$ cat src/rtl/pe_psum_packetizer_if.sv
// Psum-in / packet-out handshake bundle for pe_psum_packetizer.
// master: the packetizer side; slave: the PE datapath plus router port side.
interface pe_psum_packetizer_if #(
    parameter int PSUM_WIDTH   = 8,
    parameter int PACKET_WIDTH = 39
);
    logic                    psum_valid;
    logic                    psum_ready;
    logic [PSUM_WIDTH-1:0]   psum_data;
    logic                    flush;
    logic                    pkt_valid;
    logic                    pkt_ready;
    logic [PACKET_WIDTH-1:0] pkt_data;

    modport master (
        input  psum_valid, psum_data, flush, pkt_ready,
        output psum_ready, pkt_valid, pkt_data
    );

    modport slave (
        output psum_valid, psum_data, flush, pkt_ready,
        input  psum_ready, pkt_valid, pkt_data
    );
endinterface

$ cat src/rtl/pe_psum_packetizer.sv
// Packs three psums plus src/dest router addresses into one NoC packet.
// Optional `PSUM_PKT_SEQ_EN adds {count, seq} tag bits at pkt_data[35:32].
module pe_psum_packetizer #(
    parameter int PACKET_WIDTH = 39,
    parameter int PSUM_WIDTH   = 8,
    parameter int ADDR_WIDTH   = 4,
    parameter int SRC_ADDR     = 4,
    parameter int DEST_ADDR    = 3
) (
    input  logic                  clk,
    input  logic                  rst_n,
    pe_psum_packetizer_if.master  bus,
    output logic                  busy
);
    localparam int NUM_SLOTS = 3;
    localparam int PAD_W     = PACKET_WIDTH - 2*ADDR_WIDTH - NUM_SLOTS*PSUM_WIDTH;

    typedef enum logic {COLLECT, SEND} state_t;

    state_t                                 state;
    logic [1:0]                             count;
    logic [NUM_SLOTS-1:0][PSUM_WIDTH-1:0]   slot;
`ifdef PSUM_PKT_SEQ_EN
    logic [1:0]                             seq;
`endif

    logic                                   accept;
    logic                                   go_send;
    logic [1:0]                             count_nxt;
    logic [NUM_SLOTS-1:0][PSUM_WIDTH-1:0]   slot_nxt;
    logic [PAD_W-1:0]                       pad;
    logic [PACKET_WIDTH-1:0]                pkt_nxt;

    // psum_ready is only high in COLLECT, so accept never fires in SEND
    always_comb begin
        accept    = (state == COLLECT) && bus.psum_ready && bus.psum_valid;
        count_nxt = count + 2'(accept);
        slot_nxt  = slot;
        for (int i = 0; i < NUM_SLOTS; i++)
            if (accept && count == 2'(i)) slot_nxt[i] = bus.psum_data;
        go_send   = (state == COLLECT) && bus.psum_ready &&
                    ((accept && count == 2'd2) || (bus.flush && count_nxt != 2'd0));
`ifdef PSUM_PKT_SEQ_EN
        pad       = {{(PAD_W-4){1'b0}}, count_nxt, seq};
`else
        pad       = '0;
`endif
        pkt_nxt   = {pad, slot_nxt[2], slot_nxt[1], slot_nxt[0],
                     ADDR_WIDTH'(SRC_ADDR), ADDR_WIDTH'(DEST_ADDR)};
    end

    always_ff @(posedge clk or negedge rst_n) begin
        if (!rst_n) begin
            state          <= COLLECT;
            count          <= 2'd0;
            slot           <= '0;
            bus.psum_ready <= 1'b0;
            bus.pkt_valid  <= 1'b0;
            bus.pkt_data   <= '0;
            busy           <= 1'b0;
`ifdef PSUM_PKT_SEQ_EN
            seq            <= 2'd0;
`endif
        end else begin
            case (state)
                COLLECT: begin
                    count <= count_nxt;
                    slot  <= slot_nxt;
                    if (go_send) begin
                        state          <= SEND;
                        bus.psum_ready <= 1'b0;
                        bus.pkt_valid  <= 1'b1;
                        bus.pkt_data   <= pkt_nxt;
                        busy           <= 1'b1;
                    end else begin
                        bus.psum_ready <= 1'b1;
                        busy           <= (count_nxt != 2'd0);
                    end
                end
                SEND: begin
                    // Hold the packet until the router takes it; flush is ignored here.
                    if (bus.pkt_ready) begin
                        state          <= COLLECT;
                        count          <= 2'd0;
                        slot           <= '0;
                        bus.pkt_valid  <= 1'b0;
                        bus.pkt_data   <= '0;
                        bus.psum_ready <= 1'b1;
                        busy           <= 1'b0;
`ifdef PSUM_PKT_SEQ_EN
                        seq            <= seq + 2'd1;
`endif
                    end
                end
                default: state <= COLLECT;
            endcase
        end
    end
endmodule

$ cat src/flat_wrapper.sv
// flat-port wrapper written by rule: the top's interface ports become plain ports
module pe_psum_packetizer_flat 
#(
    parameter int PACKET_WIDTH = 39,
    parameter int PSUM_WIDTH   = 8,
    parameter int ADDR_WIDTH   = 4,
    parameter int SRC_ADDR     = 4,
    parameter int DEST_ADDR    = 3
)
  (clk, rst_n, busy, bus_psum_valid, bus_psum_data, bus_flush, bus_pkt_ready, bus_psum_ready, bus_pkt_valid, bus_pkt_data);
  pe_psum_packetizer_if #(.PSUM_WIDTH(PSUM_WIDTH), .PACKET_WIDTH(PACKET_WIDTH)) bus_i ();
  input  logic clk;
  input  logic rst_n;
  output logic busy;
  input wire logic [$bits(bus_i.psum_valid)-1:0] bus_psum_valid;
  input wire logic [$bits(bus_i.psum_data)-1:0] bus_psum_data;
  input wire logic [$bits(bus_i.flush)-1:0] bus_flush;
  input wire logic [$bits(bus_i.pkt_ready)-1:0] bus_pkt_ready;
  output wire logic [$bits(bus_i.psum_ready)-1:0] bus_psum_ready;
  output wire logic [$bits(bus_i.pkt_valid)-1:0] bus_pkt_valid;
  output wire logic [$bits(bus_i.pkt_data)-1:0] bus_pkt_data;
  assign bus_i.psum_valid = bus_psum_valid;
  assign bus_i.psum_data = bus_psum_data;
  assign bus_i.flush = bus_flush;
  assign bus_i.pkt_ready = bus_pkt_ready;
  assign bus_psum_ready = bus_i.psum_ready;
  assign bus_pkt_valid = bus_i.pkt_valid;
  assign bus_pkt_data = bus_i.pkt_data;
  pe_psum_packetizer #(.PACKET_WIDTH(PACKET_WIDTH), .PSUM_WIDTH(PSUM_WIDTH), .ADDR_WIDTH(ADDR_WIDTH), .SRC_ADDR(SRC_ADDR), .DEST_ADDR(DEST_ADDR)) u_core (.clk(clk), .rst_n(rst_n), .bus(bus_i), .busy(busy));
endmodule
$ cat config.mk
export PLATFORM = asap7
export DESIGN_NAME = pe_psum_packetizer_flat
export DESIGN_NICKNAME = d
export VERILOG_FILES = /design/src/rtl/pe_psum_packetizer_if.sv /design/src/rtl/pe_psum_packetizer.sv /design/src/flat_wrapper.sv
export SDC_FILE = /design/constraint.sdc
export NUM_CORES = 1
export LEC_CHECK = 0
export ABC_CLOCK_PERIOD_IN_PS = 280
export BUFFER_PORTS_ARGS = -buffer_cell BUFx3_ASAP7_75t_R
export CAP_MARGIN = 10
export CORE_MARGIN = 1.5
export CORE_UTILIZATION = 45
export CORNER = TC
export DETAILED_ROUTE_END_ITERATION = 10
export GPL_TIMING_DRIVEN = 1
export PLACE_DENSITY = 0.68
export SYNTH_ARGS = -nofsm -noshare
export SYNTH_HDL_FRONTEND = slang
export SYNTH_SLANG_ARGS = --single-unit
$ cat constraint.sdc
# times in ps, capacitances in fF
create_clock -name clk -period 280 [get_ports clk]
set_clock_uncertainty 10 [all_clocks]
set_input_delay 42 -clock clk [delete_from_list [all_inputs] [get_ports clk]]
set_output_delay 42 -clock clk [all_outputs]
set_load 1 [all_outputs]
$ cat asap7_excerpts/config.mk
# Some lines of asap7/config.mk
# The design's config.mk overrides what is set with ?=.
export DONT_USE_CELLS          = *x1p*_ASAP7* *xp*_ASAP7*
export DONT_USE_CELLS          += SDF* ICG*
export IO_PLACER_H             ?= M4
export IO_PLACER_V             ?= M5
export MIN_ROUTING_LAYER       ?= M2
export MIN_CLK_ROUTING_LAYER   ?= M4
export MAX_ROUTING_LAYER       ?= M7
$ cat asap7_excerpts/tech.lef
# Some lines of asap7/lef/asap7_tech_1x_201209.lef
LAYER M1
  TYPE ROUTING ;
  DIRECTION VERTICAL ;
  PITCH 0.036 ;
  WIDTH 0.018 ;
END M1
LAYER M2
  TYPE ROUTING ;
  DIRECTION HORIZONTAL ;
  WIDTH 0.018 ;
  PITCH 0.045 0.036 ;
END M2
LAYER M3
  TYPE ROUTING ;
  DIRECTION VERTICAL ;
  PITCH 0.036 ;
  WIDTH 0.018 ;
END M3
LAYER M4
  TYPE ROUTING ;
  DIRECTION HORIZONTAL ;
  PITCH 0.048 ;
  WIDTH 0.024 ;
END M4
LAYER M5
  TYPE ROUTING ;
  DIRECTION VERTICAL ;
  PITCH 0.048 ;
  WIDTH 0.024 ;
END M5
LAYER M6
  TYPE ROUTING ;
  DIRECTION HORIZONTAL ;
  PITCH 0.064 ;
  WIDTH 0.032 ;
END M6
LAYER M7
  TYPE ROUTING ;
  DIRECTION VERTICAL ;
  PITCH 0.064 ;
  WIDTH 0.032 ;
  TYPE ROUTING ;
  DIRECTION VERTICAL ;
END M7
# Some lines of asap7/lef/asap7sc7p5t_28_R_1x_220121a.lef
SITE asap7sc7p5t
  CLASS CORE ;
  SIZE 0.054 BY 0.270 ;
END asap7sc7p5t
$ cat asap7_excerpts/setRC.tcl
# Some lines of asap7/setRC.tcl
# Resistance in kohm and capacitance in fF, per um of wire. Final timing uses extracted values instead.
set_layer_rc -layer M2 -resistance 4.62311E-02 -capacitance 1.84542E-01
set_layer_rc -layer M3 -resistance 3.63251E-02 -capacitance 1.53955E-01
set_layer_rc -layer M4 -resistance 2.03083E-02 -capacitance 1.89434E-01
set_layer_rc -layer M5 -resistance 1.93005E-02 -capacitance 1.71593E-01
set_layer_rc -layer M6 -resistance 1.18619E-02 -capacitance 1.76146E-01
set_layer_rc -layer M7 -resistance 1.25311E-02 -capacitance 1.47030E-01
set_wire_rc -signal -resistance 3.23151E-02 -capacitance 1.73323E-01
set_wire_rc -clock -resistance 5.13971E-02 -capacitance 1.44549E-01
$ cat asap7_excerpts/cells.lib
/* Excerpt of the cell library that the flow read, with its values unchanged. Cells: for some kinds
   of gate, the type with the most total area after synthesis of the first run. Some cells of the
   worst setup path after layout of the first run are included. Delay tables are given for some arcs
   of that path. Of an arc's conditions, only those that set its delay on the path are kept. All
   files have the units and conditions of the first. Other cells, attributes and tables are omitted.
   */
/* asap7/lib/NLDM/asap7sc7p5t_AO_RVT_TT_nldm_211120.lib.gz */
library (asap7sc7p5t_AO_RVT_TT_nldm_211120) {
  delay_model : table_lookup;
  capacitive_load_unit (1,ff);
  leakage_power_unit : "1pW";
  time_unit : "1ps";
  voltage_unit : "1V";
  nom_temperature : 25;
  nom_voltage : 0.7;
  operating_conditions (PVT_0P7V_25C) {
    process : 1;
    temperature : 25;
    voltage : 0.7;
  }
  lu_table_template (delay_template_7x7_x1) {
    variable_1 : input_net_transition;
    variable_2 : total_output_net_capacitance;
  }
  cell (AO21x1_ASAP7_75t_R) {
    area : 0.08748;
    leakage_power () {
      value : 121.333;
    }
    pin (Y) {
      direction : output;
      function : "(A1 * A2) + (B)";
      max_capacitance : 46.08;
      timing () {
        related_pin : "A2";
        timing_sense : positive_unate;
        timing_type : combinational;
        cell_rise (delay_template_7x7_x1) {
          index_1 ("5, 10, 20, 40, 80, 160, 320");
          index_2 ("0.72, 1.44, 2.88, 5.76, 11.52, 23.04, 46.08");
          values ( \
            "16.8038, 20.1051, 26.1078, 37.6107, 60.3662, 105.754, 196.461", \
            "18.3292, 21.6238, 27.6304, 39.1432, 61.905, 107.305, 198.041", \
            "21.2231, 24.5057, 30.5382, 42.0399, 64.8235, 110.225, 200.943", \
            "25.2341, 28.6033, 34.7902, 46.37, 69.168, 114.581, 205.303", \
            "30.7877, 34.2057, 40.339, 51.9906, 75.0325, 120.461, 211.18", \
            "38.0617, 41.5957, 47.7751, 59.34, 82.2048, 127.989, 218.891", \
            "47.2921, 51.3045, 57.6855, 69.2553, 92.0466, 137.555, 229.176" \
          );
        }
      }
    }
    pin (A1) {
      direction : input;
      capacitance : 0.556025;
    }
    pin (A2) {
      direction : input;
      capacitance : 0.57002;
    }
    pin (B) {
      direction : input;
      capacitance : 0.570737;
    }
  }
}
/* asap7/lib/NLDM/asap7sc7p5t_INVBUF_RVT_TT_nldm_220122.lib.gz */
library (asap7sc7p5t_INVBUF_RVT_TT_nldm_211120) {
  lu_table_template (delay_template_7x7_x1) {
    variable_1 : input_net_transition;
    variable_2 : total_output_net_capacitance;
  }
  cell (BUFx6f_ASAP7_75t_R) {
    area : 0.1458;
    pin (Y) {
      direction : output;
      function : "A";
      max_capacitance : 184.32;
      timing () {
        related_pin : "A";
        timing_sense : positive_unate;
        timing_type : combinational;
        cell_rise (delay_template_7x7_x1) {
          index_1 ("5, 10, 20, 40, 80, 160, 320");
          index_2 ("2.88, 5.76, 11.52, 23.04, 46.08, 92.16, 184.32");
          values ( \
            "14.6889, 17.1104, 21.3629, 29.3102, 44.8283, 75.684, 137.297", \
            "16.4199, 18.8364, 23.095, 31.0416, 46.5694, 77.4367, 139.047", \
            "19.7255, 22.1322, 26.3731, 34.3126, 49.7557, 80.5637, 142.182", \
            "24.7103, 27.1907, 31.4782, 39.4574, 54.9336, 85.8037, 147.427", \
            "31.5073, 34.1041, 38.4662, 46.4557, 61.9693, 92.7839, 154.335", \
            "40.4254, 43.3018, 47.886, 55.9021, 71.342, 102.21, 164.215", \
            "51.7087, 55.0676, 60.1395, 68.4044, 83.7605, 114.497, 176.085" \
          );
        }
      }
    }
    pin (A) {
      direction : input;
      capacitance : 1.20287;
    }
  }
}
/* asap7/lib/NLDM/asap7sc7p5t_OA_RVT_TT_nldm_211120.lib.gz */
library (asap7sc7p5t_OA_RVT_TT_nldm_211120) {
  lu_table_template (delay_template_7x7_x1) {
    variable_1 : input_net_transition;
    variable_2 : total_output_net_capacitance;
  }
  cell (OA21x2_ASAP7_75t_R) {
    area : 0.10206;
    pin (Y) {
      direction : output;
      function : "(A1 * B) + (A2 * B)";
      max_capacitance : 92.16;
      timing () {
        related_pin : "B";
        timing_sense : positive_unate;
        timing_type : combinational;
        when : "(A1 * !A2)";
        cell_rise (delay_template_7x7_x1) {
          index_1 ("5, 10, 20, 40, 80, 160, 320");
          index_2 ("1.44, 2.88, 5.76, 11.52, 23.04, 46.08, 92.16");
          values ( \
            "21.7928, 25.4705, 31.8497, 43.6419, 66.6094, 112.272, 203.448", \
            "22.9436, 26.6196, 33.0126, 44.8115, 67.7867, 113.45, 204.626", \
            "25.2324, 28.9025, 35.2839, 47.0827, 70.0692, 115.737, 206.917", \
            "29.2952, 33.0099, 39.4472, 51.2875, 74.2873, 119.955, 211.137", \
            "35.3927, 39.2085, 45.718, 57.6294, 80.7269, 126.425, 217.599", \
            "43.9124, 47.909, 54.5765, 66.5786, 89.7647, 135.739, 226.766", \
            "55.1543, 59.5648, 66.5564, 78.8002, 101.9, 147.681, 239.123" \
          );
        }
      }
    }
    pin (A1) {
      direction : input;
      capacitance : 0.554684;
    }
    pin (A2) {
      direction : input;
      capacitance : 0.584891;
    }
    pin (B) {
      direction : input;
      capacitance : 0.572654;
    }
  }
}
/* asap7/lib/NLDM/asap7sc7p5t_SEQ_RVT_TT_nldm_220123.lib */
library (asap7sc7p5t_SEQ_RVT_TT_nldm_220123) {
  cell (DFFASRHQNx1_ASAP7_75t_R) {
    area : 0.37908;
    leakage_power () {
      value : 288.555;
    }
    pin (QN) {
      direction : output;
      function : "IQN";
      max_capacitance : 46.08;
    }
    pin (CLK) {
      direction : input;
      capacitance : 0.462899;
    }
    pin (D) {
      direction : input;
      capacitance : 0.561679;
    }
    pin (RESETN) {
      direction : input;
      capacitance : 0.73979;
    }
    pin (SETN) {
      direction : input;
      capacitance : 1.07945;
    }
    ff (IQN,IQNN) {
      clear : "!SETN";
      clocked_on : "CLK";
      next_state : "!D";
      preset : "!RESETN";
    }
  }
}
/* asap7/lib/NLDM/asap7sc7p5t_SIMPLE_RVT_TT_nldm_211120.lib.gz */
library (asap7sc7p5t_SIMPLE_RVT_TT_nldm_211120) {
  cell (NOR2x1_ASAP7_75t_R) {
    area : 0.08748;
    leakage_power () {
      value : 82.0628;
    }
    pin (Y) {
      direction : output;
      function : "(!A * !B)";
      max_capacitance : 46.08;
    }
    pin (A) {
      direction : input;
      capacitance : 1.00136;
    }
    pin (B) {
      direction : input;
      capacitance : 1.01718;
    }
  }
}
* The excerpt's cells in the synthesized netlist of the first run
** Instances and area
- DFFASRHQNx1 :: count 54, area 20.470 um^2
- AO21x1 :: count 46, area 4.024 um^2
- NOR2x1 :: count 42, area 3.674 um^2
- OA21x2 :: count 36, area 3.674 um^2
- BUFx6f :: count 2, area 0.292 um^2
- other types (17) :: count 132, area 9.608 um^2
- all cells :: count 312, area 41.743 um^2

* Slew, load and delay along the final worst setup path of the first run
Loads are pin plus wire capacitance. Wire resistance can move a delay away from a plain table lookup.
** Start of the path
- Path type :: reg2reg
- Launch clock arrival :: 58.1 ps
** Arc by arc
- DFFASRHQNx1 :: arc CLK to QN, edge in and out rise to fall, wire delay to the input 0.0 ps, input slew 46.6 ps, fanout 5, load capacitance 4.09 fF, arc delay 84.8 ps
- INVx1 :: arc A to Y, edge in and out fall to rise, wire delay to the input 0.2 ps, input slew 47.7 ps, fanout 2, load capacitance 1.32 fF, arc delay 21.2 ps
- AND4x1 :: arc C to Y, edge in and out rise to rise, wire delay to the input 0.1 ps, input slew 24.1 ps, fanout 3, load capacitance 3.99 fF, arc delay 48.3 ps
- BUFx6f :: arc A to Y, edge in and out rise to rise, wire delay to the input 0.3 ps, input slew 43.7 ps, fanout 12, load capacitance 8.31 fF, arc delay 29.1 ps
- OA21x2 :: arc A2 to Y, edge in and out rise to rise, wire delay to the input 1.9 ps, input slew 19.2 ps, fanout 1, load capacitance 0.62 fF, arc delay 22.7 ps
- OA21x2 :: arc B to Y, edge in and out rise to rise, wire delay to the input 0.0 ps, input slew 10.4 ps, fanout 2, load capacitance 1.50 fF, arc delay 23.1 ps
- AO21x1 :: arc A2 to Y, edge in and out rise to rise, wire delay to the input 0.2 ps, input slew 13.3 ps, fanout 1, load capacitance 0.65 fF, arc delay 18.9 ps
** End of the path
- Data arrival time :: 309.3 ps
- Data required time :: 312.9 ps
- Path slack :: 3.6 ps

==> results of run 1 <==
path summary, 6_finish.rpt:
kind / endpoint / slack, ps
max: u_core.bus.pkt_data[17]$_DFFE_PN0P_ / 4
min: u_core.bus.pkt_data[15]$_DFFE_PN0P_ / -4
max reg2reg: u_core.bus.pkt_data[17]$_DFFE_PN0P_ / 4
min reg2reg: u_core.slot[13]$_DFFE_PN0P_ / 56
max in group asynchronous: u_core.bus.pkt_data[18]$_DFFE_PN0P_ / 201
min in group clk: u_core.slot[19]$_DFFE_PN0P_ / 8
cells in the final DEF, fill, tap and decap left out:
cell type    count
NOR2x1          42
INVx3            1
DFFASRHQNx1     54
OR3x1            3
BUFx3           53
INVx1           52
OA211x2          5
AOI21x1          7
NAND2x1          5
AND5x1           1
OR2x2            3
BUFx6f           3
AO21x1          46
TIELOx1         12
BUFx2           13
NAND2x2          1
OA21x2          36
AO32x1           7
INVx4            1
AND3x1           1
TIEHIx1         54
BUFx10           2
OR4x1            3
AO22x1           4
AO32x2           1
AND4x1           2
repair_timing:
item                                    4_1_cts  5_1_grt
endpoints found under the setup margin        0       13
resized for setup                             0        1
setup buffers                                 0        2
hold buffers                                  8        0
endpoints found under the hold margin        63        0
flip-flops by register name (all words and copies together) (netlist names):
signal	count
u_core.bus.pkt_data	25
u_core.slot	24
u_core.count	2
u_core.bus.psum_ready	1
u_core.busy	1
u_core.state	1
cells by family after synthesis:
kind of cell | after synthesis | synth area share
simple gates | 61 | 0.130
buf+inv | 89 | 0.124
flops | 54 | 0.490
other cells | 2 | 0.00210
compound gates | 106 | 0.253
cell type report:
class | instances | area share
tie | 66 | 0.0574
inverter | 53 | 0.0469
clock buffer | 7 | 0.0154
multi-input combinational | 167 | 0.319
timing repair buffer | 64 | 0.112
tap | 70 | 0.0406
clock inverter | 1 | 0.00145
sequential | 54 | 0.407
metal layers:
metal / routed length [um] / up-vias / track usage
M7: 0 / - / 0
M6: 0 / 0 / 0
M4: 78 / 36 / 0.0209
M3: 377 / 190 / 0.118
M1: - / 1124 / -
M2: 308 / 1544 / 0.133
M5: 32 / 0 / 0.0197
worst register-to-register path: stages (launching register included):
cell	delay, ps
DFFASRHQNx1	85
INVx1	21
AND4x1	48
BUFx6f	29
OA21x2	25
OA21x2	23
AO21x1	19
metrics by stage:
step / total power (W) / utilization / std cells / hold slack (ps) / TNS, ps
2_1_floorplan: 0.000853 / - / 376 / 10.8 / 0
3_3_place_gp: 0.000969 / 0.536 / 464 / 58.1 / 0
3_5_place_dp: 0.000976 / 0.536 / 464 / 58.5 / 0
4_1_cts: 0.00109 / 0.552 / 480 / 6.62 / 0
5_1_grt: 0.00114 / 0.554 / 482 / 3.22 / -2.63
6_report: 0.00110 / 0.554 / 482 / -4.36 / 0
power breakdown:
group | internal [W] | switching, W | total [W] | leakage, nW
clock | 0.0000498 | 0.0000710 | 0.000121 | 1.03
combinational | 0.000315 | 0.000282 | 0.000597 | 24.8
sequential | 0.000317 | 0.0000620 | 0.000379 | 8.54
total | 0.000682 | 0.000415 | 0.00110 | 34.4
==> results.toml, run 1 <==
[route]
dr.pass1.iters = 4
wirelength_um = 797
drc_errors = 0
ant_nets = 0
via_per_inst = 6.00
drt_first_iter_violations = 110
via_count = 2894
wire_per_inst_um = 1.65

[timing]
rsz0062_at_grt = "true"
holdWs_ps = -4.36
setup_slack_ps = 3.57
worst_slew_pin_slew_ps = 195
period_needed_ps = 276
hold_violations = 7
setup_violations = 0
relSlewSlack = 0.391
fmax_mhz = 3620
maxSlewViolCount = 0
fin_crit_sh = 0.987

[run_status]
status = "finished, violations left"
violations = "hold timing"

[global_routing]
track_usage = 0.0595
first_global_vias = 2622
grt_pass1_wl_mm = 1.27
globalRouteOverflowTotal = 0
grt_max_degree = 55

[clock_tree]
numClockSinks = 54
h-tree-depth = 2
cts_buffer_depth = 2
clkTransAtPathRegs_ps = 47
cts_buffers = 5
clk_latency_ps = 58
clockRootBuffer = "BUFx2"
cts_tree = "done"

[setup_path]
crit_arrival_ps = 309
crit_family = "flip-flops"
crit_path_cell_trace = "INVx1 -> AND4x1 -> BUFx6f -> OA21x2 -> OA21x2 -> AO21x1"
critPathLaunchType = "register"
max_stage_delay_ps = 85
r2r_cells = 6
end_kind = "register"
critPathBufInv = 2
cp.depth = 6
worstSetupStartpoint = "u_core.count[0]$_DFFE_PN0P_"
crit_type = "reg -> reg"
cp.required_ps = 313
slowest_stage = "DFFASRHQNx1"
crit_top_cell = "OA21x2"
crit-reg2reg-launch = "u_core.count[0]$_DFFE_PN0P_"
worstPathMaxFanout = 12

[place]
port_buffers = 42
dp_hpwl_um = 580
post-place-ws_ps = 8.85
gp_congestion = 0.536
dpl_cell_area_sq_um = 48.7

[synthesis]
yosysMostFrequentCell = "DFFASRHQNx1"
synthesis.area_sq_um = 41.7
synthTopCellsByCount = "DFFASRHQNx1, INVx1, AO21x1"
synth.top_cell.area_share = 0.490
ys_warn_count = 1
ys_ff_latch = 54
synth_cells = 312
synth_top_cell_by_area = "DFFASRHQNx1"
ys.flop_type = "DFFASRHQNx1"
seq_area_frac_synth = 0.490
syn_avg_cell_area_sq_um = 0.134
synthTopCellsByArea = "DFFASRHQNx1, AO21x1, NOR2x1, OA21x2, INVx1"
yosysUniqueCellTypes = 22
synth-async-reset-ratio = 1.00

[floorplanning]
die_x_um = 12.6
ios = 55
dieArea_sq_um = 160
row_count = 35
die_y_um = 12.6
core_area_sq_um = 90.8
start_util = 0.460

[cells_and_area]
regArea_sq_um = 20.5
nets = 424
areaGrowthSynthToFinish_pct = 20.6
multiInputGateArea_sq_um = 16.1
fillers = 550
n_antenna_cell = 0
design_area_sq_um = 50.3
layout-drive-gt1-share = 0.289

[pwr]
power.density_nw_per_um2 = 21800
vdd_drop_max_uv = 6810
p_leak_nw = 34.4

[run]
maxCapViolations = 0

[min_path]
worst_hold_path_type = "in -> async"
No activity file was read; power rests on OpenSTA's default activity.
==> inputs of run 2 (changes only) <==
--- a/config.mk
+++ b/config.mk
@@ -9,11 +9,11 @@
 export BUFFER_PORTS_ARGS = -buffer_cell BUFx3_ASAP7_75t_R
 export CAP_MARGIN = 10
 export CORE_MARGIN = 1.5
-export CORE_UTILIZATION = 45
+export CORE_UTILIZATION = 50
 export CORNER = TC
 export DETAILED_ROUTE_END_ITERATION = 10
 export GPL_TIMING_DRIVEN = 1
-export PLACE_DENSITY = 0.68
+export PLACE_DENSITY = 0.73
 export SYNTH_ARGS = -nofsm -noshare
 export SYNTH_HDL_FRONTEND = slang
 export SYNTH_SLANG_ARGS = --single-unit
==> run 2 against run 1 <==
  * The run now ends clean
  * Global-route usage up 0.77 points
  * Wire length grew 1.9%
  * Non-clock buffer count increased by 1
  * Largest cell class unchanged
  * Largest power group unchanged
==> results.toml, run 2 (synthesis results as in run 1) <==
[run_status]
status = "finished clean"

[global_routing]
grt_pass1_wl_mm = 1.31
first_global_vias = 2635
grt_max_degree = 55
track_usage = 0.0672
globalRouteOverflowTotal = 0

[floorplanning]
die_y_um = 12.1
start_util = 0.516
row_count = 33
die_x_um = 12.1
dieArea_sq_um = 147
core_area_sq_um = 80.8
ios = 55

[cells_and_area]
final_common_cell = "BUFx3"
regMostFlops = "u_core.bus.pkt_data"
n_antenna_cell = 0
areaGrowthSynthToFinish_pct = 19.9
layout-drive-gt1-share = 0.288
fillers = 451
reg_top3 = "u_core.bus.pkt_data: 25 flops, u_core.slot: 24 flops, u_core.count: 2 flops"
final_cell_mix = "BUFx3, DFFASRHQNx1, TIEHIx1"
nets = 425
largest_reg_flops = 25

[clock_tree]
numClockSinks = 54
cts-resized-gates = 0
clkTransAtPathRegs_ps = 49
cts_buffer_depth = 2
clockRootBuffer = "BUFx2"
clk_latency_ps = 58
cts_tree = "done"
h-tree-depth = 2
cts_buffers = 5

[route]
ant_nets = 0
via_per_inst = 6.16
dr.pass1.iters = 4
wirelength_um = 812
m2_length_um = 308
drt_first_iter_violations = 116
wl_m3_um = 393
wire_per_inst_um = 1.70
drc_errors = 0
via_count = 2952
route.m4.wl_um = 77

[place]
dp_hpwl_um = 598
gp_congestion = 0.520
port_buffers = 42
post-place-ws_ps = 8.42

[timing]
finalSetupTns_ps = 0
hold_violations = 0
maxSlewViolCount = 0
worst_slew_pin_slew_ps = 176
setup_slack_ps = 4.98
rsz0062_at_grt = "true"
fin_crit_sh = 0.982
relSlewSlack = 0.450
setup_violations = 0
period_needed_ps = 275
fmax_mhz = 3640

[setup_path]
slowest_stage = "DFFASRHQNx1"
crit_arrival_ps = 309
worstPathMaxFanout = 14
max_stage_delay_ps = 78
critPathBufInv = 2
critPathLaunchType = "register"
crit_path_cell_trace = "INVx4 -> OA211x2 -> AO32x2 -> BUFx3 -> NOR2x1 -> AO21x1"
crit_family = "compound AO/OA/AOI/OAI gates"
end_kind = "register"
cp.required_ps = 314
crit_type = "reg -> reg"

[pwr]
p_leak_nw = 34.0
vdd_drop_max_uv = 6110
power.density_nw_per_um2 = 21700

[run]
maxCapViolations = 0

[min_path]
worst_hold_path_type = "in -> async"
## run 2: timing repair
item | in CTS | in global routing
setup buffers | 0 | 1
endpoints found under the hold margin | 62 | 0
hold buffers | 7 | 0
endpoints found under the setup margin | 0 | 23
## run 2: per-layer routing
layer  GRT usage  part of all wire  vias up
M7             0                 0        -
M6             0                 0        0
M5        0.0187             0.041        0
M4        0.0214             0.095       39
M3         0.131              0.48      182
M2         0.158              0.38     1605
M1             -                 -     1126
## run 2: area by class of cell
cell class / instances / area [sq um] / area share
Tie cell: 66 / 2.89 / 0.0577
Timing Repair Buffer: 65 / 5.70 / 0.114
Multi-Input combinational cell: 167 / 16.0 / 0.320
Clock inverter: 2 / 0.146 / 0.00291
Clock buffer: 6 / 0.539 / 0.0108
Sequential cell: 54 / 20.5 / 0.409
Tap cell: 66 / 1.92 / 0.0385
Inverter: 53 / 2.36 / 0.0472
## run 2: path summary, 6_finish.rpt
path                       slack [ps]  cells past startpoint                                  end                              start
max                                 5                      6  u_core.bus.pkt_data[23]$_DFFE_PN0P_  u_core.bus.psum_ready$_DFFE_PN0P_
min                                 2                      2  u_core.bus.pkt_data[15]$_DFFE_PN0P_                              rst_n
max reg2reg                         5                      6  u_core.bus.pkt_data[23]$_DFFE_PN0P_  u_core.bus.psum_ready$_DFFE_PN0P_
min reg2reg                        56                      2          u_core.slot[15]$_DFFE_PN0P_        u_core.slot[15]$_DFFE_PN0P_
max in group asynchronous         211                      2          u_core.slot[19]$_DFFE_PN0P_                              rst_n
min in group clk                    7                      3          u_core.slot[11]$_DFFE_PN0P_                      bus_pkt_ready
## run 2: report_power, final
part | total [W] | switching, W | internal (W)
logic | 0.000601 | 0.000285 | 0.000316
clock network | 0.000106 | 0.0000722 | 0.0000335
registers | 0.000378 | 0.0000609 | 0.000317
total | 0.00108 | 0.000418 | 0.000667
## run 2: per-stage QoR
step	std cells	hold slack (ps)	total power [W]	instance area, sq um	utilization
finish	479	1.91	0.00108	50.0	0.619
global route	479	3.13	0.00113	50.0	0.619
CTS	478	5.61	0.00109	50.0	0.618
detailed placement	463	58.4	0.000982	48.8	0.603
global placement	463	57.8	0.000975	48.8	0.603
floorplan	376	10.8	0.000853	44.5	-
==> inputs of run 3 (changes only) <==
--- a/config.mk
+++ b/config.mk
@@ -8,7 +8,6 @@
 export ABC_CLOCK_PERIOD_IN_PS = 280
 export BUFFER_PORTS_ARGS = -buffer_cell BUFx3_ASAP7_75t_R
 export CAP_MARGIN = 10
-export CORE_MARGIN = 1.5
 export CORE_UTILIZATION = 50
 export CORNER = TC
 export DETAILED_ROUTE_END_ITERATION = 10
==> run 3 against run 2 <==
  * Worst hold slack improved by 4.5 ps
  * Flip-flop and latch count unchanged
  * Fmax decreased by 0.97%
  * Critical path depth unchanged
  * Final area increased by 0.44%
  * Sequential share of layout area decreased by 0.18 points
  * Wire length decreased by 3.9%
  * Critical endpoint is now u_core.bus.pkt_data[26]$_DFFE_PN0P_
  * Highest routed layer unchanged
==> results.toml, run 3 (synthesis results as in run 1) <==
[clock_tree]
clkTransAtPathRegs_ps = 47
cts_buffers = 5
h-tree-depth = 2
clk_latency_ps = 59
cts_buffer_depth = 2
clockRootBuffer = "BUFx2"
cts_tree = "done"
numClockSinks = 54

[timing]
worst_slew_pin_slew_ps = 173
period_needed_ps = 278
finalSetupTns_ps = 0
setup_slack_ps = 2.28
setup_violations = 0
fmax_mhz = 3600
maxSlewViolCount = 0
rsz0062_at_grt = "true"
relSlewSlack = 0.460
fin_crit_sh = 0.992
hold_violations = 0

[route]
wl_m3_um = 391
m2_length_um = 283
drc_errors = 0
wirelength_um = 780
drt_first_iter_violations = 109
via_per_inst = 6.16
dr.pass1.iters = 3
route.m4.wl_um = 80
wire_per_inst_um = 1.63
ant_nets = 0
via_count = 2949

[setup_path]
max_stage_delay_ps = 71
crit_top_cell = "BUFx3"
regToRegSetupSlack_ps = 2
critPathBufInv = 2
crit_family = "simple AND/OR/NAND/NOR gates"
crit_type = "reg -> reg"
cp.depth = 6
slowest_stage = "DFFASRHQNx1"
crit-reg2reg-launch = "u_core.count[1]$_DFFE_PN0P_"
r2r_cells = 6
worstPathMaxFanout = 10
r2r_end = "u_core.bus.pkt_data[26]$_DFFE_PN0P_"
crit_path_cell_trace = "BUFx3 -> BUFx3 -> OR4x1 -> NAND2x1 -> OA211x2 -> AO21x1"
cp.required_ps = 314
crit_arrival_ps = 311
critPathLaunchType = "register"
worstSetupEndpoint = "u_core.bus.pkt_data[26]$_DFFE_PN0P_"
worstSetupStartpoint = "u_core.count[1]$_DFFE_PN0P_"
end_kind = "register"

[pwr]
vdd_drop_max_uv = 5610
power.density_nw_per_um2 = 21900
p_leak_nw = 34.4

[cells_and_area]
final_cells = 479
layout-drive-gt1-share = 0.291
regArea_sq_um = 20.5
nets = 425
reg_top3 = "u_core.bus.pkt_data: 25 flops, u_core.slot: 24 flops, u_core.count: 2 flops"
areaGrowthSynthToFinish_pct = 20.4
final_common_cell = "BUFx3"
largest_reg_flops = 25
final_cell_mix = "BUFx3, DFFASRHQNx1, TIEHIx1"
multiInputGateArea_sq_um = 16.0
fillers = 465
regMostFlops = "u_core.bus.pkt_data"
n_antenna_cell = 0

[global_routing]
use_m4 = 0.0255
grt_use_m2 = 0.175
grt_max_degree = 55
first_global_vias = 2660
grt_most_used_layer = "M2"
grt_pass1_wl_mm = 1.27
globalRouteOverflowTotal = 0
track_usage = 0.0792
m3_usage = 0.164

[run_status]
status = "finished clean"

[min_path]
worst_hold_path_type = "in -> async"

[place]
dp_hpwl_um = 560
port_buffers = 42
gp_congestion = 0.539
post-place-ws_ps = 6.42
place_inst = 462

[floorplanning]
die_x_um = 11.1
die_y_um = 11.1
dieArea_sq_um = 124
start_util = 0.516
core_area_sq_um = 80.8
row_count = 33
ios = 55

[run]
maxCapViolations = 0
## run 3: cell types whose count changed in the layout (fill, tap and decap cells not counted)
cell / delta
INVx4: +1
AND4x1: -1
BUFx3: -1
BUFx6f: +1
BUFx10: +1
INVx3: -2
AND4x2: +1
## run 3: worst reg2reg max path, stage by stage, from the launching register on
cell and delay [ps]:
DFFASRHQNx1 71, BUFx3 29, BUFx3 21, OR4x1 61, NAND2x1 21, OA211x2 31
AO21x1 20
## run 3: layer usage
metal  vias up  share of wire
M7           -              0
M6           0              0
M5           0          0.031
M4          30           0.10
M3         163           0.50
M2        1630           0.36
M1        1126              -
## run 3: power breakdown
part / leakage (nW) / switching (W) / internal (W) / total [W]
Sequential: 8.54 / 0.0000637 / 0.000317 / 0.000381
Combinational: 24.9 / 0.000281 / 0.000320 / 0.000601
Clock: 0.989 / 0.0000714 / 0.0000471 / 0.000118
Total: 34.4 / 0.000417 / 0.000684 / 0.00110
## run 3: through the flow
stage | instance area [sq um] | hold slack, ps | total power, W | util
after floorplan | 44.5 | 10.8 | 0.000853 | -
after global placement | 48.7 | 58.1 | 0.000975 | 0.603
after detailed placement | 48.7 | 58.8 | 0.000982 | 0.603
after CTS | 50.1 | 5.22 | 0.00110 | 0.619
after global routing | 50.3 | 2.94 | 0.00115 | 0.622
final | 50.3 | 6.37 | 0.00110 | 0.622
## run 3: timing repair
item / 4_1_cts / 5_1_grt
setup endpoints to repair: 13 / 29
hold buffers: 7 / 0
pin swaps: 0 / 0
gates resized for setup: 0 / 1
setup buffers: 0 / 2
hold endpoints to repair: 62 / 0
## run 3: worst min path at each step
stage / endpoint / depth (start not counted)
floorplan: u_core.bus.pkt_data[10]$_DFFE_PN0P_ / 0
global placement: u_core.slot[14]$_DFFE_PN0P_ / 2
detailed placement: u_core.slot[7]$_DFFE_PN0P_ / 2
CTS: u_core.bus.psum_ready$_DFFE_PN0P_ / 3
global route: u_core.bus.psum_ready$_DFFE_PN0P_ / 3
finish: u_core.bus.pkt_data[12]$_DFFE_PN0P_ / 2
## run 3: final cells by class
| cell class | instances | share of cell area |
|---|---|---|
| multi-input cells | 167 | 0.319 |
| well taps | 66 | 0.0383 |
| inverters | 53 | 0.0470 |
| clock buffers | 7 | 0.0148 |
| tie cells | 66 | 0.0574 |
| flip-flops and latches | 54 | 0.407 |
| clock inverters | 1 | 0.00174 |
| repair buffers | 65 | 0.115 |
